===== config.mk =====
export PLATFORM = asap7
export DESIGN_NAME = spike_count_argmax
export DESIGN_NICKNAME = d
export VERILOG_FILES = /design/src/rtl/snn_readout_pkg.sv /design/src/rtl/argmax_tracker.sv /design/src/rtl/spike_count_argmax.sv
export SDC_FILE = /design/constraint.sdc
export NUM_CORES = 1
export LEC_CHECK = 0
export BUFFER_PORTS_ARGS = -buffer_cell BUFx4_ASAP7_75t_R
export CORE_MARGIN = 0.5
export CORE_UTILIZATION = 26
export CORNER = WC
export DETAILED_ROUTE_END_ITERATION = 10
export PLACE_DENSITY = 0.44
export SYNTH_ARGS = -nofsm -noshare
export SYNTH_HDL_FRONTEND = slang
export SYNTH_HIERARCHICAL = 1
export SYNTH_MINIMUM_KEEP_SIZE = 0
export SYNTH_SLANG_ARGS = --single-unit

===== constraint.sdc =====
# times in ps, capacitances in fF
create_clock -name clk_i -period 1050 [get_ports clk_i]
set_input_delay 157.5 -clock clk_i [delete_from_list [all_inputs] [get_ports clk_i]]
set_output_delay 157.5 -clock clk_i [all_outputs]
set_load 0.5 [all_outputs]

===== src/rtl/snn_readout_pkg.sv =====
// Shared types, default widths and the saturating adder for the SNN spike-count readout path.
package snn_readout_pkg;

  localparam int DEFAULT_NUM_OUTPUTS = 10;
  localparam int DEFAULT_ADDR_BITS   = 4;
  localparam int DEFAULT_COUNT_WIDTH = 32;

  // Working width of sat_add; count widths up to SAT_W bits are supported.
  localparam int SAT_W = 64;

  typedef enum logic [1:0] {
    IDLE,
    READ,
    DRAIN,
    RESULT
  } argmax_state_t;

  // Adds two zero-extended operands and clamps the result to 2**width-1.
  function automatic logic [SAT_W-1:0] sat_add(
    input logic [SAT_W-1:0] a,
    input logic [SAT_W-1:0] b,
    input int               width
  );
    logic [SAT_W:0] sum;
    logic [SAT_W:0] limit;
    sum   = {1'b0, a} + {1'b0, b};
    limit = ((SAT_W+1)'(1) << width) - (SAT_W+1)'(1);
    if (sum > limit) begin
      return limit[SAT_W-1:0];
    end
    return sum[SAT_W-1:0];
  endfunction

endpackage


===== src/rtl/argmax_tracker.sv =====
// Running max / runner-up / tie / saturating-sum accumulator, updated by one tagged count word per cycle.
// Outputs are the next-state values so the caller can capture the final word in the same cycle it lands.
module argmax_tracker
  import snn_readout_pkg::*;
#(
  parameter int ADDR_BITS   = DEFAULT_ADDR_BITS,
  parameter int COUNT_WIDTH = DEFAULT_COUNT_WIDTH
) (
  input  logic                   clk_i,
  input  logic                   rst_i,
  input  logic                   clear_i,
  input  logic                   valid_i,
  input  logic [ADDR_BITS-1:0]   idx_i,
  input  logic [COUNT_WIDTH-1:0] data_i,
  output logic [COUNT_WIDTH-1:0] max_d_o,
  output logic [COUNT_WIDTH-1:0] runner_d_o,
  output logic [COUNT_WIDTH-1:0] sum_d_o,
  output logic [ADDR_BITS-1:0]   idx_d_o,
  output logic                   tie_d_o
);

  logic [COUNT_WIDTH-1:0] max_q, max_d;
  logic [COUNT_WIDTH-1:0] runner_q, runner_d;
  logic [COUNT_WIDTH-1:0] sum_q, sum_d;
  logic [ADDR_BITS-1:0]   idx_q, idx_d;
  logic                   tie_q, tie_d;

  // Strict greater-than keeps the lowest index as winner; index 0 never raises tie against the cleared max.
  always_comb begin
    max_d    = max_q;
    runner_d = runner_q;
    sum_d    = sum_q;
    idx_d    = idx_q;
    tie_d    = tie_q;
    if (clear_i) begin
      max_d    = '0;
      runner_d = '0;
      sum_d    = '0;
      idx_d    = '0;
      tie_d    = 1'b0;
    end else if (valid_i) begin
      if (data_i > max_q) begin
        runner_d = max_q;
        max_d    = data_i;
        idx_d    = idx_i;
        tie_d    = 1'b0;
      end else if ((data_i == max_q) && (idx_i != '0)) begin
        tie_d    = 1'b1;
        runner_d = data_i;
      end else if (data_i > runner_q) begin
        runner_d = data_i;
      end
      sum_d = COUNT_WIDTH'(sat_add(SAT_W'(sum_q), SAT_W'(data_i), COUNT_WIDTH));
    end
  end

  always_ff @(posedge clk_i) begin
    if (rst_i) begin
      max_q    <= '0;
      runner_q <= '0;
      sum_q    <= '0;
      idx_q    <= '0;
      tie_q    <= 1'b0;
    end else begin
      max_q    <= max_d;
      runner_q <= runner_d;
      sum_q    <= sum_d;
      idx_q    <= idx_d;
      tie_q    <= tie_d;
    end
  end

  assign max_d_o    = max_d;
  assign runner_d_o = runner_d;
  assign sum_d_o    = sum_d;
  assign idx_d_o    = idx_d;
  assign tie_d_o    = tie_d;

endmodule


===== src/rtl/spike_count_argmax.sv =====
// Sequential scan of the output-spike-count RAM producing winner/runner-up/total/tie/no-spike results on valid/ready.
// Optional margin_thresh_i / confident_o ports are enabled with `define SPIKE_ARGMAX_MARGIN_EN.
module spike_count_argmax
  import snn_readout_pkg::*;
#(
  parameter int NUM_OUTPUTS            = DEFAULT_NUM_OUTPUTS,
  parameter int OUTPUT_SPIKE_ADDR_BITS = DEFAULT_ADDR_BITS,
  parameter int COUNT_WIDTH            = DEFAULT_COUNT_WIDTH
) (
  input  logic                              clk_i,
  input  logic                              rst_i,
  input  logic                              start_i,
  output logic                              mem_rd_en_o,
  output logic [OUTPUT_SPIKE_ADDR_BITS-1:0] mem_addr_o,
  input  logic [COUNT_WIDTH-1:0]            mem_rdata_i,
  output logic                              busy_o,
  output logic                              result_valid_o,
  input  logic                              result_ready_i,
  output logic [OUTPUT_SPIKE_ADDR_BITS-1:0] winner_idx_o,
  output logic [COUNT_WIDTH-1:0]            winner_count_o,
  output logic [COUNT_WIDTH-1:0]            runner_up_count_o,
  output logic [COUNT_WIDTH-1:0]            total_spikes_o,
  output logic                              tie_o,
  output logic                              no_spikes_o
`ifdef SPIKE_ARGMAX_MARGIN_EN
  ,
  input  logic [COUNT_WIDTH-1:0]            margin_thresh_i,
  output logic                              confident_o
`endif
);

  localparam int A = OUTPUT_SPIKE_ADDR_BITS;
  localparam logic [A-1:0] LAST_ADDR = A'(NUM_OUTPUTS - 1);

  argmax_state_t state_q, state_d;
  logic [A-1:0]  rd_ptr_q, rd_ptr_d;
  logic          tag_valid_q;
  logic [A-1:0]  tag_idx_q;
  logic          scan_start;
  logic          scan_done;

  logic [COUNT_WIDTH-1:0] trk_max, trk_runner, trk_sum;
  logic [A-1:0]           trk_idx;
  logic                   trk_tie;
  logic                   final_tie;

  logic [A-1:0]           winner_idx_q;
  logic [COUNT_WIDTH-1:0] winner_count_q;
  logic [COUNT_WIDTH-1:0] runner_up_q;
  logic [COUNT_WIDTH-1:0] total_q;
  logic                   tie_q;
  logic                   no_spikes_q;

  assign scan_start = (state_q == IDLE) && start_i;
  assign scan_done  = (state_q == DRAIN);

  always_ff @(posedge clk_i) begin
    if (rst_i) begin
      state_q <= IDLE;
    end else begin
      state_q <= state_d;
    end
  end

  always_comb begin
    state_d = state_q;
    case (state_q)
      IDLE:    if (start_i) state_d = READ;
      READ:    if (rd_ptr_q == LAST_ADDR) state_d = DRAIN;
      DRAIN:   state_d = RESULT;
      RESULT:  if (result_ready_i) state_d = IDLE;
      default: state_d = IDLE;
    endcase
  end

  always_comb begin
    mem_rd_en_o    = 1'b0;
    mem_addr_o     = '0;
    busy_o         = 1'b0;
    result_valid_o = 1'b0;
    case (state_q)
      READ: begin
        mem_rd_en_o = 1'b1;
        mem_addr_o  = rd_ptr_q;
        busy_o      = 1'b1;
      end
      DRAIN:   busy_o = 1'b1;
      RESULT:  result_valid_o = 1'b1;
      default: ;
    endcase
  end

  always_comb begin
    rd_ptr_d = rd_ptr_q;
    if (scan_start) begin
      rd_ptr_d = '0;
    end else if (state_q == READ) begin
      rd_ptr_d = rd_ptr_q + A'(1);
    end
  end

  // RAM data returns one cycle after the strobe, so the strobe and address are delayed to tag it.
  always_ff @(posedge clk_i) begin
    if (rst_i) begin
      rd_ptr_q    <= '0;
      tag_valid_q <= 1'b0;
      tag_idx_q   <= '0;
    end else begin
      rd_ptr_q    <= rd_ptr_d;
      tag_valid_q <= mem_rd_en_o;
      tag_idx_q   <= mem_addr_o;
    end
  end

  argmax_tracker #(
    .ADDR_BITS  (A),
    .COUNT_WIDTH(COUNT_WIDTH)
  ) u_tracker (
    .clk_i     (clk_i),
    .rst_i     (rst_i),
    .clear_i   (scan_start),
    .valid_i   (tag_valid_q),
    .idx_i     (tag_idx_q),
    .data_i    (mem_rdata_i),
    .max_d_o   (trk_max),
    .runner_d_o(trk_runner),
    .sum_d_o   (trk_sum),
    .idx_d_o   (trk_idx),
    .tie_d_o   (trk_tie)
  );

  // An all-zero scan matches equal counts everywhere but is reported as no_spikes rather than a tie.
  assign final_tie = trk_tie && (trk_max != '0);

  always_ff @(posedge clk_i) begin
    if (rst_i || scan_start) begin
      winner_idx_q   <= '0;
      winner_count_q <= '0;
      runner_up_q    <= '0;
      total_q        <= '0;
      tie_q          <= 1'b0;
      no_spikes_q    <= 1'b0;
    end else if (scan_done) begin
      winner_idx_q   <= trk_idx;
      winner_count_q <= trk_max;
      runner_up_q    <= trk_runner;
      total_q        <= trk_sum;
      tie_q          <= final_tie;
      no_spikes_q    <= (trk_max == '0);
    end
  end

  assign winner_idx_o      = winner_idx_q;
  assign winner_count_o    = winner_count_q;
  assign runner_up_count_o = runner_up_q;
  assign total_spikes_o    = total_q;
  assign tie_o             = tie_q;
  assign no_spikes_o       = no_spikes_q;

`ifdef SPIKE_ARGMAX_MARGIN_EN
  logic confident_q;

  always_ff @(posedge clk_i) begin
    if (rst_i || scan_start) begin
      confident_q <= 1'b0;
    end else if (scan_done) begin
      confident_q <= !final_tie && (trk_max != '0) &&
                     ((trk_max - trk_runner) >= margin_thresh_i);
    end
  end

  assign confident_o = confident_q;
`endif

endmodule


==> results.cfg <==
[status]
outcome = complete, no violations

[logic_synthesis]
seq_area_frac_synth_pct = 27.8
yosys_warnings = 33
syn_area_per_cell_um2 = 0.124
synthFlopType = DFFHQNx1
yosysUniqueCellTypes = 47
async_flop_share_pct = 0
synth_seq_cells = 214
syn_nets = 1843
syn_area_um2 = 224
netlist_instances = 1806

[sta]
fin_ws_ps = 175
finalSetupViolations = 0
worst_clock_skew_ps = 10.8
finalCritPeriodShare_pct = 83.3
finalSetupTns_ps = 0
rsz0062_at_grt = no
drv_slew = 0
fmax_mhz = 1140
fin_crit_ps = 875
tightest_slew_ps = 260
final_hold_viol_count = 0
slew_headroom_pct = 18.7

[layout]
diodes = 0
drive_above_1_share_pct = 44.9
multi_input_area_um2 = 120
final_cell_mix = OA211x2 (238), DFFHQNx1 (213), INVx1 (169), BUFx4 (144), OR3x1 (117)
mostFrequentLayoutCell = OA211x2
syn_to_final_growth_pct = -0.969
regArea_um2 = 62.4
finalNetCount = 1682
nFillCells = 3808

[pwr]
peakVddDrop_mv = 1.18
p_total_w = 0.000486
power.leakage_nw = 3150
p_per_area_nw_per_um2 = 2190

[place]
dp_slack_ps = 73.7
place_congestion = 0.543
dp_hpwl_um = 4010
io_buffers = 144

[clock_network]
cts_buffers = 16
clockBufferDepth = 3
hold_buffers = 0
cts_tree = done
cts_root_buffer = BUFx8
clock-sinks = 214
insertion_delay_ps = 124
clk_pin_slew_ps = 24
h-tree-depth = 1
post_cts_resize_count = 0
cts_setup_buffers = 0

[route]
via_per_inst = 7.66
drt_iter0_drc = 366
drtAntennaViolNets = 0
routed_wirelength_um = 5630
drc = 0
vias = 14800
first_pass_iters = 4
post_drt_wl_per_cell_um = 2.92

[floorplanning]
ios = 145
rows = 108
initial_core_util_pct = 26.2
die_h_um = 30.4
core_um2 = 855
die_area_um2 = 922
die_w_um = 30.4

[hold_path]
hold_depth = 2
min_path_type = in -> reg

[critical_path]
max_stage_delay_ps = 104
crit_chain = XOR2x2 > OA21x2 > AO32x1 > AOI211x1 > OA222x2 > OAI21x1 > NAND2x2 > BUFx6f > NAND2x1 > OA211x2 > OR5x1 > OR4x1 > OA21x2
cp-start-kind = flip-flop
critPathKind = reg -> reg
cp.arrival_ps = 984
crit_fanout = 42
worstPathRequired_ps = 1160
reg2regPathDepth = 13
crit_top_cell = OA21x2
slowest_stage = DFFHQNx1
cp-end-kind = flip-flop

[grt]
grt_max_degree = 85
grt_pass1_wl_um = 8190
grt_overflow = 0
grt_util_all_layers_pct = 7.14
grt_pass1_vias = 13400

[run]
maxCapViolations = 0
[logic make-up (layout without fill, tap and decap cells)]
group | after synthesis | count (layout) | share of synthesized area, %
buffers and inverters | 512 | 361 | 18.6
AO/OA/AOI/OAI | 426 | 426 | 22.9
adder cells (fa/ha/maj) | 22 | 22 | 1.32
AND/OR/NAND/NOR | 536 | 536 | 22.5
XOR/XNOR | 96 | 96 | 6.89
flip-flops | 214 | 214 | 27.8
[state kept, by name (all words and copies together), names as in the netlist]
name / flops
u_tracker/sum_q: 32
no_spikes_o: 1
runner_up_count_o: 32
u_tracker/tie_q: 1
tag_valid_q: 1
total_spikes_o: 32
tag_idx_q: 4
winner_idx_o: 4
u_tracker/runner_q: 32
rd_ptr_q: 4
u_tracker/max_q: 32
tie_o: 1
state_q: 2
u_tracker/idx_q: 4
winner_count_o: 32
[synth_stat cells, types with 28 or more instances]
cell / instances / area, um^2
BUFx3: 61 / 5.34
OA21x2: 28 / 2.86
DFFHQNx1: 214 / 62.4
NOR2x1: 58 / 5.07
NAND2x1: 97 / 8.49
AND2x4: 31 / 4.52
AO21x1: 46 / 4.02
BUFx2: 173 / 12.6
INVx1: 173 / 7.57
AND2x2: 91 / 7.96
XOR2x2: 37 / 5.93
XNOR2x2: 56 / 8.98
AND3x1: 64 / 5.60
OA211x2: 238 / 27.8
BUFx6f: 94 / 13.7
OR3x1: 117 / 10.2
[stage by stage]
stage | util [%] | hold slack, ps | std cells | area (um^2)
finish | 26.0 | 65.4 | 1926 | 222
global route | 26.0 | 59.3 | 1926 | 222
CTS | 26.0 | 57.5 | 1926 | 222
detailed placement | 25.1 | 95.1 | 1898 | 214
global placement | 25.1 | 93.7 | 1898 | 214
floorplan | - | 87.3 | 1806 | 224
[area by class of cell]
cell class	count	share of cell area (%)
multi-input combinational	1080	54.1
clock buffer	22	2.99
timing repair buffer	159	7.25
tap	271	3.56
sequential	214	28.1
clock inverter	6	0.466
inverter	174	3.48
[final timing paths]
| kind | to | start | slack, ps |
|---|---|---|---|
| setup reg to reg | tie_o | u_tracker/max_q[18] | 175 |
| hold / removal | state_q[1] | result_ready_i | 65 |
| setup / recovery | tie_o | u_tracker/max_q[18] | 175 |
| hold reg to reg | tag_idx_q[1] | rd_ptr_q[1] | 94 |
[critical path, delay by kind of cell (launching register included)]
family	cells	cell delay, ps
simple gates	4	276
buf+inv	1	90
flops	1	104
compound gates	7	308
xor+xnor	1	55
[where the power goes]
group / internal [W] / leakage [nW] / switching (W)
clock: 0.000109 / 155 / 0.0000797
combinational: 0.0000441 / 2450 / 0.0000482
sequential: 0.000197 / 544 / 0.00000532
total: 0.000350 / 3150 / 0.000133
[layer usage]
metal  track usage (%)  vias to the layer above  routed length [um]
M1                   -                     5658                   -
M2                18.1                     8339                2600
M3                13.3                      632                2500
M4                1.84                      127                 353
M5                1.68                        0                 176
M6                   0                        0                   0
M7                   0                        -                   0
No activity file was read; power rests on OpenSTA's default activity.
